<file path="config.mk">
export PLATFORM = ihp-sg13g2
export DESIGN_NAME = pipe_stage_skid
export DESIGN_NICKNAME = d
export VERILOG_FILES = /design/src/rtl/pipe_pkg.sv /design/src/rtl/pipe_sat_counter.sv /design/src/rtl/pipe_stage_skid.sv
export SDC_FILE = /design/constraint.sdc
export NUM_CORES = 1
export LEC_CHECK = 0
export BUFFER_PORTS_ARGS = -buffer_cell sg13g2_buf_2
export CORE_ASPECT_RATIO = 0.75
export CORE_MARGIN = 24
export CORE_UTILIZATION = 57
export CTS_CLUSTER_SIZE = 8
export DETAILED_ROUTE_END_ITERATION = 16
export GPL_ROUTABILITY_DRIVEN = 0
export GPL_TIMING_DRIVEN = 0
export PLACE_DENSITY = 0.8
export SETUP_SLACK_MARGIN = 0.3
export SYNTH_ARGS = -nofsm -noshare
export SYNTH_HDL_FRONTEND = slang
export SYNTH_SLANG_ARGS = --single-unit
</file>
<file path="constraint.sdc">
create_clock -name CLOCK -period 1.65 [get_ports CLOCK]
set_clock_uncertainty 0.2 [all_clocks]
set_input_delay 0.0825 -clock CLOCK [delete_from_list [all_inputs] [get_ports CLOCK]]
set_output_delay 0.0825 -clock CLOCK [all_outputs]
set_load 0.01 [all_outputs]
</file>
<file path="src/rtl/pipe_pkg.sv">
// Shared pipeline-stage definitions: occupancy states, per-stage payload widths and bubble encodings.
package pipe_pkg;

    typedef enum logic [1:0] {
        EMPTY = 2'd0,
        BUSY  = 2'd1,
        FULL  = 2'd2
    } pipeState_e;

    localparam int IFID_W  = 64;
    localparam int IDEX_W  = 160;
    localparam int EXMEM_W = 128;
    localparam int MEMWB_W = 104;

    // addi x0, x0, 0 -- the canonical NOP placed in the instruction field of a bubble
    localparam logic [31:0]       NOP_INSN    = 32'h0000_0013;
    localparam logic [IFID_W-1:0] IFID_BUBBLE = {32'h0000_0000, NOP_INSN};

    function automatic logic stageValid(input pipeState_e s);
        return s != EMPTY;
    endfunction

    function automatic logic stageReady(input pipeState_e s);
        return s != FULL;
    endfunction

endpackage

</file>
<file path="src/rtl/pipe_sat_counter.sv">
// Saturating event counter: counts cycles with inc=1 and sticks at all-ones.
module pipe_sat_counter #(
    parameter int CNT_W = 16
) (
    input  logic             CLOCK,
    input  logic             RESET,
    input  logic             inc,
    output logic [CNT_W-1:0] count
);

    always_ff @(posedge CLOCK or negedge RESET) begin
        if (!RESET) begin
            count <= '0;
        end else if (inc && (count != '1)) begin
            count <= count + CNT_W'(1);
        end
    end

endmodule

</file>
<file path="src/rtl/pipe_stage_skid.sv">
// Inter-stage register with valid/ready handshake and a 2-entry skid buffer; ready is registered.
// Define PIPE_STAGE_STATS_EN to add saturating STALL_CNT / FLUSH_CNT outputs.
module pipe_stage_skid
    import pipe_pkg::*;
#(
    parameter int                DATA_W     = IFID_W,
    parameter logic [DATA_W-1:0] BUBBLE_VAL = '0,
    parameter int                CNT_W      = 16
) (
    input  logic              CLOCK,
    input  logic              RESET,
    input  logic              IN_VALID,
    output logic              IN_READY,
    input  logic [DATA_W-1:0] IN_DATA,
    input  logic              FLUSH,
    output logic              OUT_VALID,
    input  logic              OUT_READY,
    output logic [DATA_W-1:0] OUT_DATA
`ifdef PIPE_STAGE_STATS_EN
    ,
    output logic [CNT_W-1:0]  STALL_CNT,
    output logic [CNT_W-1:0]  FLUSH_CNT
`endif
);

    pipeState_e        stateReg;
    logic [DATA_W-1:0] mainReg;
    logic [DATA_W-1:0] skidReg;
    logic              inFire;
    logic              outFire;

    // Both handshake outputs depend only on the state register, so no ready path is combinational.
    assign OUT_VALID = stageValid(stateReg);
    assign IN_READY  = stageReady(stateReg);
    assign OUT_DATA  = mainReg;

    assign inFire  = IN_VALID & IN_READY;
    assign outFire = OUT_VALID & OUT_READY;

    always_ff @(posedge CLOCK or negedge RESET) begin
        if (!RESET) begin
            stateReg <= EMPTY;
            mainReg  <= BUBBLE_VAL;
            skidReg  <= '0;
        end else if (FLUSH) begin
            // Any concurrent out_fire has already been honoured by downstream; incoming data is dropped.
            stateReg <= EMPTY;
            mainReg  <= BUBBLE_VAL;
            skidReg  <= '0;
        end else begin
            case (stateReg)
                EMPTY: begin
                    if (inFire) begin
                        mainReg  <= IN_DATA;
                        stateReg <= BUSY;
                    end
                end
                BUSY: begin
                    if (inFire && outFire) begin
                        mainReg <= IN_DATA;
                    end else if (inFire) begin
                        skidReg  <= IN_DATA;
                        stateReg <= FULL;
                    end else if (outFire) begin
                        mainReg  <= BUBBLE_VAL;
                        stateReg <= EMPTY;
                    end
                end
                FULL: begin
                    if (outFire) begin
                        mainReg  <= skidReg;
                        stateReg <= BUSY;
                    end
                end
                default: begin
                    stateReg <= EMPTY;
                    mainReg  <= BUBBLE_VAL;
                    skidReg  <= '0;
                end
            endcase
        end
    end

`ifdef PIPE_STAGE_STATS_EN
    pipe_sat_counter #(.CNT_W(CNT_W)) stallCounter (
        .CLOCK (CLOCK),
        .RESET (RESET),
        .inc   (OUT_VALID & ~OUT_READY),
        .count (STALL_CNT)
    );

    pipe_sat_counter #(.CNT_W(CNT_W)) flushCounter (
        .CLOCK (CLOCK),
        .RESET (RESET),
        .inc   (FLUSH),
        .count (FLUSH_CNT)
    );
`else
    // Keeps the counter width parameter referenced when the statistics are compiled out.
    if (CNT_W < 1) begin : gCntWidthGuard
    end
`endif

endmodule

</file>
==> impl_summary.txt, run 1 <==
----------------------------------------------------
[Setup path]
  Most prevalent standard cell on the critical path ... sg13g2_buf_16
  Data required time of the worst path ... 1690 ps
  Cell with the largest stage delay on the worst path ... sg13g2_dfrbpq_2
  Worst reg2reg path startpoint ... stateReg[1]$_DFFE_PN0P_
  Kind of start point of the critical path ... flip-flop
  Chain of cells forming the critical path ... buf_16, buf_16, buf_1, nor2b_2, and3_2, buf_16, buf_8, buf_8, buf_16, buf_16, a22oi_1, a21oi_2
  Count of cells along the worst register-to-register path ... 12
  Type of the worst setup path ... flip-flop to flip-flop
  Register-to-Register Setup Slack ... 20 ps
  Critical Path Fanout Max ... 8
  Critical path data arrival time ... approximately 1700 ps
  FF-to-FF End ... OUT_DATA[27]$_DFFE_PN0P_
  Endpoint type of the worst setup path ... flip-flop
  Largest stage delay on the critical path ... roughly 200 ps

[Clock tree]
  Clk Tree Root Cell ... sg13g2_buf_8
  TritonCTS Buffers ... 49
  CTS Buffer Depth ... 3
  TritonCTS clock tree ... done
  Clock latency on the worst-skew pair ... around 370 ps
  TritonCTS Sinks ... 130
  Maximum level of the CTS H-tree ... 5
  Clock-pin slew reported for the worst setup and hold paths after clock tree synthesis ... 20 ps

[Synth]
  Synth warn ... 1
  Synthesized cell area ... 0.0130 mm^2
  Number of register bits inferred by synthesis ... between 100 and 150
  Average cell area after synthesis ... ~22 um^2
  Syn Inst Count ... 589
  Post-synthesis net count ... 658
  Predominant post-synthesis flop cell ... sg13g2_dfrbpq_1
  Post-synthesis sequential area ratio ... 49.1%
  Count of unique library cells instantiated by Yosys ... 22

[Cells and area]
  Area growth from synthesis to layout ... 59.2%
  Final-stage net count ... around 1000
  Final core area utilization ... ~95%
  Sequential standard cell area ... between 0.006 and 0.007 mm^2
  Combined area of the multi-input logic cells ... about 0.0054 mm^2
  Leading cell types in the layout, fill and taps excluded ... sg13g2_buf_2, sg13g2_dfrbpq_1, sg13g2_mux2_1
  Commonest non-fill, non-tap cell in the layout ... sg13g2_buf_2
  Fraction of final layout cells with drive strength greater than 1 ... ~47%
  FILL cells ... 300
  Diodes inserted ... 0

[Placement]
  Number of I/O port buffers ... 134
  Hpwl dp ... about 22 mm
  Worst Setup Slack post-DPL ... -479 ps

[Floorplanning]
  Core footprint ... ~0.022 mm^2
  X dimension of the die ... 222 um
  Number of top-level design ports ... roughly 140
  Area of the die ... 0.0397 mm^2
  Number of well-tap cells placed ... 0
  Row Count ... 33
  Die Height ... 179 um
  Effective utilization at floorplan ... 59.9%

[Flow run]
  Number of maximum-capacitance constraint violations ... 0

[Min path]
  Hold Crit Class ... input pin to async pin

[Routing]
  Number of detailed-route iterations in the first pass ... 7
  Total via count in the routed design ... between 7000 and 8000
  Initial detailed-routing violation count ... roughly 750
  Per-cell via count in the routed design ... 7.50
  Wire length per cell after detailed routing ... ~47 um
  Wire length reported by the detailed router ... roughly 45 mm
  Number of remaining DRC errors ... 0
  Post-route ant nets ... 0

[Timing]
  Fin Setup TNS ... 0 ps
  Max Transition Viols Final ... 0
  Max-fanout violation count ... 1
  Achievable frequency ... roughly 0.61 GHz
  RSZ-0062 raised after global routing ... true
  Final setup violating endpoints ... 0
  Total count of hold-check failures in the final report ... 0
  Post-layout min period ... ~1600 ps
  Slew at the pin with the worst max-slew slack ... 297 ps
  Final cycle utilization of the critical path ... between 90% and 100%
  Slew HR ... between 80 and 90%
  Setup ws final ... 18.8 ps

[Power]
  Static leakage ... roughly 400 nW
  Power Dens Cells ... ~530 mW/mm^2
  Largest voltage drop on the vdd net ... 9.66 mV
  Sum of internal, switching and leakage power ... approximately 11 mW

[GRT]
  Number of antenna violations at the first check in global routing ... 0
  Total overflow reported by the global router ... 0
  Via count of the first global-routing pass ... around 6800
  Largest net degree at the start of global routing ... 17
  Global-route total usage across every layer ... roughly an eighth
  Wire length of the first global-routing pass ... between 50 and 60 mm

[Run status]
  Violated checks ... max-fanout violations
  Run status ... finished with violations

----------------------------------------------------
per-stage QoR:
stage | instances | hold slack [ps] | cell area (um^2)
final | 973 | 62.1 | 20700
after global routing | 973 | 41.0 | 20700
after CTS | 948 | 71.6 | 19500
after detailed placement | 796 | 95.4 | 14700
after global placement | 723 | 90.3 | 14200
after floorplan | 589 | -20.5 | 13000
worst max-delay path by stage:
stage	start	endpoint	slack, ps	cells past startpoint
after floorplan	stateReg[1]$_DFFE_PN0P_	skidReg[10]$_DFFE_PN0P_	500	6
after global placement	RESET	OUT_DATA[29]$_DFFE_PN0P_	-440	1
after detailed placement	stateReg[1]$_DFFE_PN0P_	OUT_DATA[49]$_DFFE_PN0P_	-480	10
after CTS	stateReg[1]$_DFFE_PN0P_	OUT_VALID	160	8
after global routing	stateReg[1]$_DFFE_PN0P_	OUT_DATA[30]$_DFFE_PN0P_	-40	12
final	stateReg[1]$_DFFE_PN0P_	OUT_DATA[27]$_DFFE_PN0P_	20	12
power breakdown:
part	switching, mW	internal (mW)
clock	1.32	2.88
combinational	0.824	1.11
sequential	0.165	4.65
total	2.31	8.64
sequential cells by signal, indices dropped and copies added (netlist names):
register,cells
OUT_DATA,64
skidReg,64
stateReg,2
cells by family (layout without fill, tap and decap cells):
| kind of cell | count (synthesis) | count (layout) | share of synthesized area [%] |
|---|---|---|---|
| AND/OR/NAND/NOR | 140 | 140 | 10.5 |
| AO/OA/AOI/OAI | 135 | 135 | 12.9 |
| flip-flops | 130 | 130 | 49.1 |
| multiplexers | 128 | 128 | 17.9 |
| buffers and inverters | 55 | 439 | 9.55 |
| XOR/XNOR | 1 | 1 | 0.112 |
area by class of cell:
class | instances | share of cell area, %
Inverter | 4 | 0.123
Clock inverter | 2 | 0.0527
Clock buffer | 49 | 7.28
Timing Repair Buffer | 333 | 26.8
Sequential cell | 130 | 30.8
Buffer | 51 | 8.60
Multi-Input combinational cell | 404 | 26.3
layer usage:
layer   share of wire [%]  wire [um]  GRT usage (%)  vias to the layer above
Metal1                  -          -              -                     2969
Metal3                 37      17000           17.7                      666
Metal2                 50      22600           32.0                     3642
Metal4                 13       5780           1.01                       18
Metal5               0.24        110              0                        -
synth_stat cells, types with 3 or more instances:
master | count | area (um^2)
sg13g2_buf_4 | 13 | 189
sg13g2_buf_2 | 3 | 27.2
sg13g2_o21ai_1 | 3 | 27.2
sg13g2_inv_1 | 3 | 16.3
sg13g2_buf_16 | 8 | 363
sg13g2_dfrbpq_1 | 130 | 6370
sg13g2_mux2_1 | 128 | 2320
sg13g2_buf_8 | 27 | 637
sg13g2_and2_1 | 65 | 590
sg13g2_a22oi_1 | 64 | 694
sg13g2_nor2_2 | 50 | 544
sg13g2_nor2b_1 | 3 | 27.2
sg13g2_nor2_1 | 17 | 123
sg13g2_a21oi_1 | 7 | 63.5
sg13g2_a21oi_2 | 61 | 885
timing repair:
item                                   4_1_cts  5_1_grt
endpoints found under the hold margin      130        0
resized for setup                          199       72
setup endpoints to repair                  130      126
pin swaps                                   59       16
setup buffers                               33       25
hold buffers                                68        0
critical path: cells and delay by family (launching register included):
family / cells / cell delay, ps
buffers and inverters: 8 / 590
flip-flops: 1 / 200
AND/OR/NAND/NOR: 2 / 310
AO/OA/AOI/OAI: 2 / 200
Power figures use the tool's default switching activity.
==> inputs of run 2 (changes only) <==
--- a/config.mk
+++ b/config.mk
@@ -5,10 +5,11 @@
 export SDC_FILE = /design/constraint.sdc
 export NUM_CORES = 1
 export LEC_CHECK = 0
+export ABC_AREA = 1
 export BUFFER_PORTS_ARGS = -buffer_cell sg13g2_buf_2
 export CORE_ASPECT_RATIO = 0.75
 export CORE_MARGIN = 24
-export CORE_UTILIZATION = 57
+export CORE_UTILIZATION = 56
 export CTS_CLUSTER_SIZE = 8
 export DETAILED_ROUTE_END_ITERATION = 16
 export GPL_ROUTABILITY_DRIVEN = 0
==> run 2 against run 1 <==
Against the previous run: clock-buffer cell count unchanged; non-clock buffer count increased by 15; largest power group unchanged; the run still ends with max-fanout violations unresolved; worst setup slack improved by 60 ps; cell area decreased by 9.2%; die area decreased by 1.8%; hold slack got worse by 32 ps.
==> impl_summary.txt, run 2 <==
----------------------------------------------------
[Run status]
  Run status ... finished with violations
  Violated checks ... max-fanout violations

[Setup path]
  Critical path data arrival time ... 1620 ps (-50 ps)
  Type of the worst setup path ... flip-flop to flip-flop
  Data required time of the worst path ... 1700 ps (about the same)
  Worst reg2reg path startpoint ... stateReg[0]$_DFFE_PN0P_
  Kind of start point of the critical path ... flip-flop
  Register-to-Register Setup Slack ... 80 ps (+60 ps)
  FF-to-FF End ... stateReg[1]$_DFFE_PN0P_
  Critical Path Fanout Max ... 4 (-4)
  Endpoint type of the worst setup path ... flip-flop
  Count of cells along the worst register-to-register path ... 13 (+1)

[Floorplanning]
  Area of the die ... 0.0390 mm^2 (-1.8%)
  Row Count ... 33 (unchanged)
  X dimension of the die ... 220 um (-0.94%)
  Die Height ... 177 um (-0.88%)
  Core footprint ... 0.0214 mm^2 (-1.1%)
  Number of top-level design ports ... 135 (unchanged)
  Number of well-tap cells placed ... 0 (unchanged)
  Effective utilization at floorplan ... 58.0% (-1.8 points)

[Timing]
  Slew HR ... 89.7% (+1.5 points)
  RSZ-0062 raised after global routing ... true
  Achievable frequency ... 0.637 GHz (+3.8%)
  Worst hold margin ... 30.0 ps (-32.1 ps)
  Max-fanout violation count ... 1 (unchanged)
  Final setup violating endpoints ... 0 (unchanged)
  Fin Setup TNS ... 0 ps (unchanged)
  Total count of hold-check failures in the final report ... 0 (unchanged)
  Slew at the pin with the worst max-slew slack ... 258 ps (-38.7 ps)
  Max Transition Viols Final ... 0 (unchanged)
  Final cycle utilization of the critical path ... 95.2% (-3.7 points)
  Post-layout min period ... 1570 ps (-60.3 ps)

[GRT]
  Wire length of the first global-routing pass ... 52.4 mm (-3.3%)
  Number of antenna violations at the first check in global routing ... 0 (unchanged)
  Total overflow reported by the global router ... 0 (unchanged)
  Via count of the first global-routing pass ... 7319 (+7.7%)
  Largest net degree at the start of global routing ... 17 (unchanged)
  Global-route total usage across every layer ... 11.7% (-0.54 points)

[Power]
  Static leakage ... 396 nW (-1.4%)
  Largest voltage drop on the vdd net ... 17.2 mV (+78%)
  Sum of internal, switching and leakage power ... 11.1 mW (+1.4%)
  Power Dens Cells ... 592 mW/mm^2 (+12%)

[Routing]
  Wire length per cell after detailed routing ... 31.4 um (-33%)
  Post-route ant nets ... 0 (unchanged)
  Number of detailed-route iterations in the first pass ... 5 (-2)
  Wire length reported by the detailed router ... 37.4 mm (-18%)
  Number of remaining DRC errors ... 0 (unchanged)
  Per-cell via count in the routed design ... 6.32 (-16%)
  Initial detailed-routing violation count ... 611 (-19%)
  Total via count in the routed design ... 7518 (+3.1%)
  Metal2 Routed Length ... 18.9 mm (-16%)
  WL Metal4 ... 3.23 mm (-44%)
  Metal3 routed WL ... 15.1 mm (-11%)

[Clock tree]
  TritonCTS Buffers ... 49 (unchanged)
  TritonCTS Sinks ... 130 (unchanged)
  Clock latency on the worst-skew pair ... 370 ps (about the same)
  TritonCTS clock tree ... done
  Clk Tree Root Cell ... sg13g2_buf_8
  Maximum level of the CTS H-tree ... 5 (unchanged)
  Clock-pin slew reported for the worst setup and hold paths after clock tree synthesis ... 30 ps (about the same)
  CTS Buffer Depth ... 3 (unchanged)

[Synth]
  Syn Inst Count ... 804 (+37%)
  Xor/xnor cell area share of the yosys netlist ... 0% (-0.11 points)
  Fraction of post-synthesis cell area in the top cell type by area ... 51.2% (+2.1 points)
  Post-synthesis net count ... 873 (+33%)
  Predominant post-synthesis flop cell ... sg13g2_dfrbpq_1
  Synth warn ... 1 (unchanged)
  Simple-gate share of the synthesized area ... 30.6% (+20 points)
  Leading post-synthesis cells by instance count ... sg13g2_nand2_1, sg13g2_dfrbpq_1, sg13g2_nand3_1
  Count of unique library cells instantiated by Yosys ... 21 (-4.5%)
  Share of cell area taken by muxes after synthesis ... 0% (-18 points)
  Average cell area after synthesis ... 15.5 um^2 (-30%)
  Number of register bits inferred by synthesis ... 130 (unchanged)
  Synth area leaders ... sg13g2_dfrbpq_1, sg13g2_nand2_1, sg13g2_nand2_2
  Dominant combinational cell family by area after synthesis ... simple AND/OR/NAND/NOR gates
  Synthesized cell area ... 0.0124 mm^2 (-4.1%)
  Dominant cell by count in the synthesized netlist ... sg13g2_nand2_1
  Post-synthesis sequential area ratio ... 51.2% (+2.1 points)
  Biggest area consumer among synthesized cells ... sg13g2_dfrbpq_1
  Complex-gate fraction of the synthesized area ... 9.48% (-3.4 points)

[Cells and area]
  Fraction of final layout cells with drive strength greater than 1 ... 37.6% (-9.3 points)
  FILL cells ... 637 (+110%)
  Commonest non-fill, non-tap cell in the layout ... sg13g2_nand2_1
  Area growth from synthesis to layout ... 50.8%
  Final-stage net count ... 1259 (+21%)
  Diodes inserted ... 0 (unchanged)
  Leading cell types in the layout, fill and taps excluded ... sg13g2_nand2_1, sg13g2_buf_2, sg13g2_nand2_2
  Cell area after layout ... 0.0188 mm^2 (-9.2%)

[Min path]
  Hold Crit Class ... input pin to flip-flop
  Hold path depth ... 5
  Launch instance of the worst min-delay path ... IN_VALID
  Worst hold path endpoint ... stateReg[1]$_DFFE_PN0P_

[Flow run]
  Number of maximum-capacitance constraint violations ... 0 (unchanged)

[Placement]
  Cell area after placement ... 0.0143 mm^2 (-3.1%)
  Number of I/O port buffers ... 133 (-0.75%)
  Hpwl dp ... 22.1 mm (+2.7%)

----------------------------------------------------
-- run 2: cell count changes after synthesis, moves of 49 or more --
cell,change
sg13g2_nand3_1,+68
sg13g2_a22oi_1,-64
sg13g2_mux2_1,-128
sg13g2_and2_1,-64
sg13g2_nand2_1,+331
sg13g2_a21oi_2,-61
sg13g2_a21oi_1,+58
sg13g2_o21ai_1,+62
sg13g2_nor2_2,-49
sg13g2_nand2_2,+63
-- run 2: worst max-delay path by stage --
stage	startpoint	endpoint	slack (ps)	cells after the start
after global routing	stateReg[0]$_DFFE_PN0P_	stateReg[1]$_DFFE_PN0P_	8	13
after floorplan	stateReg[1]$_DFFE_PN0P_	skidReg[57]$_DFFE_PN0P_	510	9
after detailed placement	stateReg[0]$_DFFE_PN0P_	OUT_DATA[29]$_DFFE_PN0P_	-400	10
after CTS	stateReg[1]$_DFFE_PN0P_	OUT_VALID	280	8
after global placement	RESET	skidReg[22]$_DFFE_PN0P_	-500	1
final	stateReg[0]$_DFFE_PN0P_	stateReg[1]$_DFFE_PN0P_	80	13
-- run 2: final cells by class --
cell class,instances,area (um^2),area share [%]
Clock inverter,2,10.9,0.0580
Sequential cell,130,6370,34.0
Clock buffer,49,1500,8.02
Buffer,64,1210,6.43
Timing Repair Buffer,335,4330,23.1
Inverter,8,63.5,0.338
Multi-Input combinational cell,602,5270,28.1
-- run 2: through the flow --
step / utilization [%] / setup WS, ps / instances
5_1_grt: 87.5 / 7.76 / 1190
2_1_floorplan: - / 512 / 804
4_1_cts: 82.9 / 285 / 1169
3_5_place_dp: 66.6 / -400 / 1022
6_report: 87.5 / 79.1 / 1190
3_3_place_gp: 63.7 / -505 / 937
-- run 2: per-layer routing --
metal,GRT usage [%],part of all wire (%),up-vias
Metal5,0,0.32,-
Metal4,0.582,8.6,23
Metal3,17.5,40,496
Metal2,30.2,51,3513
Metal1,-,-,3486
-- run 2: kinds of logic after synthesis --
group	count (synthesis)
compound gates	130
buf+inv	72
flops	130
simple gates	472
-- run 2: power breakdown --
part	total (mW)	internal (mW)	switching, mW
sequential	4.93	4.76	0.165
clock	4.12	2.87	1.24
combinational	2.06	1.08	0.983
total	11.1	8.71	2.39
-- run 2: what timing repair did --
item                       in CTS  in global routing
hold endpoints to repair      130                  0
pin swaps                       6                 57
hold buffers                   68                  0
gates resized for setup       125                135
setup buffers                  28                 21
setup endpoints to repair     128                124
cloned                          0                  0
-- run 2: worst max-delay path, stage by stage (launching register included) --
cell             delay (ps)
sg13g2_dfrbpq_2         220
sg13g2_nor2_2            80
sg13g2_nand3_1          180
sg13g2_buf_2            130
sg13g2_buf_1             70
sg13g2_buf_2             70
sg13g2_buf_1             60
sg13g2_buf_1             60
sg13g2_buf_1             70
sg13g2_buf_1             60
sg13g2_buf_1             70
sg13g2_buf_1             70
sg13g2_buf_1             70
sg13g2_nand2_2           30
==> inputs of run 3 (changes only) <==
==> constraint.sdc (replaced) <==
create_clock -name CLOCK -period 1.65 [get_ports CLOCK]
set_clock_uncertainty 0.2 [all_clocks]
set_input_delay 0.0825 -clock CLOCK [delete_from_list [all_inputs] [get_ports CLOCK]]
set_output_delay 0.0825 -clock CLOCK [all_outputs]
set_load 0.02 [all_outputs]
==> run 3 against run 2 <==
Against the previous run: the run still ends with max-fanout violations unresolved; final cell count did not move; largest cell class unchanged; critical path depth did not move; clock power barely moved; largest power group unchanged; sequential share of layout area did not move; combinational power rose by 4%; cell area did not move; total power rose by 0.73%.
==> impl_summary.txt, run 3 (synthesis gave the netlist of run 2 again) <==
----------------------------------------------------
[Clock tree]
  TritonCTS Buffers ... 49 (unchanged)
  CTS Buffer Depth ... 3 (unchanged)
  TritonCTS Sinks ... 130 (unchanged)
  Clock-pin slew reported for the worst setup and hold paths after clock tree synthesis ... 30 ps (about the same)
  Clk Tree Root Cell ... sg13g2_buf_8
  Maximum level of the CTS H-tree ... 5 (unchanged)
  TritonCTS clock tree ... done
  Clock latency on the worst-skew pair ... 370 ps (about the same)

[Floorplanning]
  Area of the die ... 0.0390 mm^2 (unchanged)
  Row Count ... 33 (unchanged)
  Core footprint ... 0.0214 mm^2 (unchanged)
  Number of top-level design ports ... 135 (unchanged)
  Effective utilization at floorplan ... 58.0% (unchanged)
  Die Height ... 177 um (unchanged)
  X dimension of the die ... 220 um (unchanged)
  Number of well-tap cells placed ... 0 (unchanged)

[Timing]
  Slew HR ... 89.8% (about the same)
  Total count of hold-check failures in the final report ... 0 (unchanged)
  Post-layout min period ... 1580 ps (+7.05 ps)
  RSZ-0062 raised after global routing ... true
  Achievable frequency ... 0.634 GHz (-0.45%)
  Slew at the pin with the worst max-slew slack ... 257 ps (-1.17 ps)
  Max Transition Viols Final ... 0 (unchanged)
  Max-fanout violation count ... 1 (unchanged)
  Worst hold margin ... 34.9 ps (+4.94 ps)
  Fin Setup TNS ... 0 ps (unchanged)
  Final cycle utilization of the critical path ... 95.6% (+0.43 points)
  Final setup violating endpoints ... 0 (unchanged)

[Placement]
  Hpwl dp ... 22.1 mm (unchanged)
  Cell area after placement ... 0.0143 mm^2 (unchanged)
  Number of I/O port buffers ... 133 (unchanged)

[Setup path]
  Chain of cells forming the critical path ... nor2_2, nand3_1, buf_2, buf_1, buf_2, buf_1, buf_1, buf_1, buf_1, buf_1, buf_1, buf_1, nand2_2
  Critical path data arrival time ... 1630 ps (about the same)
  Most prevalent standard cell on the critical path ... sg13g2_buf_1
  Cell with the largest stage delay on the worst path ... sg13g2_dfrbpq_2
  Kind of start point of the critical path ... flip-flop
  Largest stage delay on the critical path ... 220 ps (about the same)
  Type of the worst setup path ... flip-flop to flip-flop
  Endpoint type of the worst setup path ... flip-flop
  Critical Path Fanout Max ... 4 (unchanged)
  Data required time of the worst path ... 1700 ps (about the same)

[Routing]
  Initial detailed-routing violation count ... 592 (-3.1%)
  Wire length per cell after detailed routing ... 31.4 um (about the same)
  Metal2 Routed Length ... 18.9 mm (-0.14%)
  WL Metal4 ... 3.24 mm (+0.19%)
  Highest metal layer used by the detailed router ... Metal5
  Wire length reported by the detailed router ... 37.4 mm (about the same)
  Post-route ant nets ... 0 (unchanged)
  Per-cell via count in the routed design ... 6.33 (+0.17%)
  Number of remaining DRC errors ... 0 (unchanged)
  Number of detailed-route iterations in the first pass ... 5 (unchanged)
  Metal3 routed WL ... 15.2 mm (+0.39%)
  Total via count in the routed design ... 7531 (+0.17%)

[Cells and area]
  Area growth from synthesis to layout ... 50.8% (unchanged)
  Leading cell types in the layout, fill and taps excluded ... sg13g2_nand2_1, sg13g2_buf_2, sg13g2_nand2_2
  Fraction of final layout cells with drive strength greater than 1 ... 37.6% (unchanged)
  Diodes inserted ... 0 (unchanged)
  Cell area after layout ... 0.0188 mm^2 (unchanged)
  FILL cells ... 637 (unchanged)
  Commonest non-fill, non-tap cell in the layout ... sg13g2_nand2_1
  Final-stage net count ... 1259 (unchanged)

[GRT]
  Wire length of the first global-routing pass ... 52.4 mm (unchanged)
  Total overflow reported by the global router ... 0 (unchanged)
  Via count of the first global-routing pass ... 7319 (unchanged)
  Largest net degree at the start of global routing ... 17 (unchanged)
  Global-route total usage across every layer ... 11.7% (unchanged)
  Number of antenna violations at the first check in global routing ... 0 (unchanged)

[Power]
  Sum of internal, switching and leakage power ... 11.2 mW (+0.73%)
  Register share of total power ... 44.1% (-0.3 points)
  Proportion of power drawn by combinational gates ... 19.1% (+0.6 points)
  Power Dens Cells ... 596 mW/mm^2 (+0.73%)
  Static leakage ... 396 nW (unchanged)
  Internal ... 8.71 mW (about the same)
  Switching Share ... 22.1% (+0.55 points)
  Switching power total ... 2.47 mW (+3.3%)
  Largest voltage drop on the vdd net ... 17.3 mV (+0.30%)
  Relative contribution of the clock network to total power ... 36.8% (-0.3 points)

[Run status]
  Violated checks ... max-fanout violations
  Run status ... finished with violations

[Flow run]
  Number of maximum-capacitance constraint violations ... 0 (unchanged)

[Min path]
  Hold Crit Class ... input pin to flip-flop

----------------------------------------------------
run 3: path summary, 6_finish.rpt:
path / start / to / slack [ps] / cells past startpoint
worst min register to register: OUT_DATA[31]$_DFFE_PN0P_ / OUT_DATA[31]$_DFFE_PN0P_ / 80 / 2
max in group asynchronous: RESET / skidReg[21]$_DFFE_PN0P_ / 530 / 5
min in group asynchronous: RESET / skidReg[41]$_DFFE_PN0P_ / 90 / 3
worst max register to register: stateReg[0]$_DFFE_PN0P_ / stateReg[1]$_DFFE_PN0P_ / 70 / 13
worst min-delay path: IN_VALID / stateReg[1]$_DFFE_PN0P_ / 30 / 5
worst max-delay path: stateReg[0]$_DFFE_PN0P_ / stateReg[1]$_DFFE_PN0P_ / 70 / 13
run 3: critical path: cells and delay by family, from the launching register on:
kind	cells	cell delay (ps)
flops	1	220
simple gates	3	290
buf+inv	10	730
run 3: power groups by stage:
stage	sequential, mW	combinational (mW)	clock (mW)
2_1_floorplan	5.02	0.748	0
3_3_place_gp	4.93	1.33	0
3_5_place_dp	4.93	1.46	0
4_1_cts	4.90	1.79	4.06
5_1_grt	4.95	2.27	4.27
6_report	4.93	2.14	4.12
run 3: timing repair:
| item | in CTS | in global routing |
|---|---|---|
| gates resized for setup | 125 | 135 |
| pin swaps | 6 | 57 |
| cloned | 0 | 0 |
| hold buffers | 68 | 0 |
| hold endpoints to repair | 130 | 0 |
| setup endpoints to repair | 128 | 124 |
| setup buffers | 28 | 21 |
run 3: layout make-up:
cell class	instances	area, um^2	share of cell area (%)
multi-input cells	602	5270	28.1
clock buffers	49	1500	8.02
inverters	8	63.5	0.338
clock inverters	2	10.9	0.0580
plain buffers	64	1210	6.43
flip-flops and latches	130	6370	34.0
repair buffers	335	4330	23.1
run 3: per-stage QoR:
| step | setup WS [ps] | std cells | util (%) |
|---|---|---|---|
| final | 72.1 | 1190 | 87.5 |
| after global placement | -505 | 937 | 63.7 |
| after detailed placement | -400 | 1022 | 66.6 |
| after floorplan | 479 | 804 | - |
| after global routing | 7.76 | 1190 | 87.5 |
| after CTS | 280 | 1169 | 82.9 |
run 3: per-layer routing:
metal | up-vias | track usage [%]
Metal5 | - | 0
Metal4 | 10 | 0.582
Metal3 | 487 | 17.5
Metal2 | 3549 | 30.2
Metal1 | 3485 | -
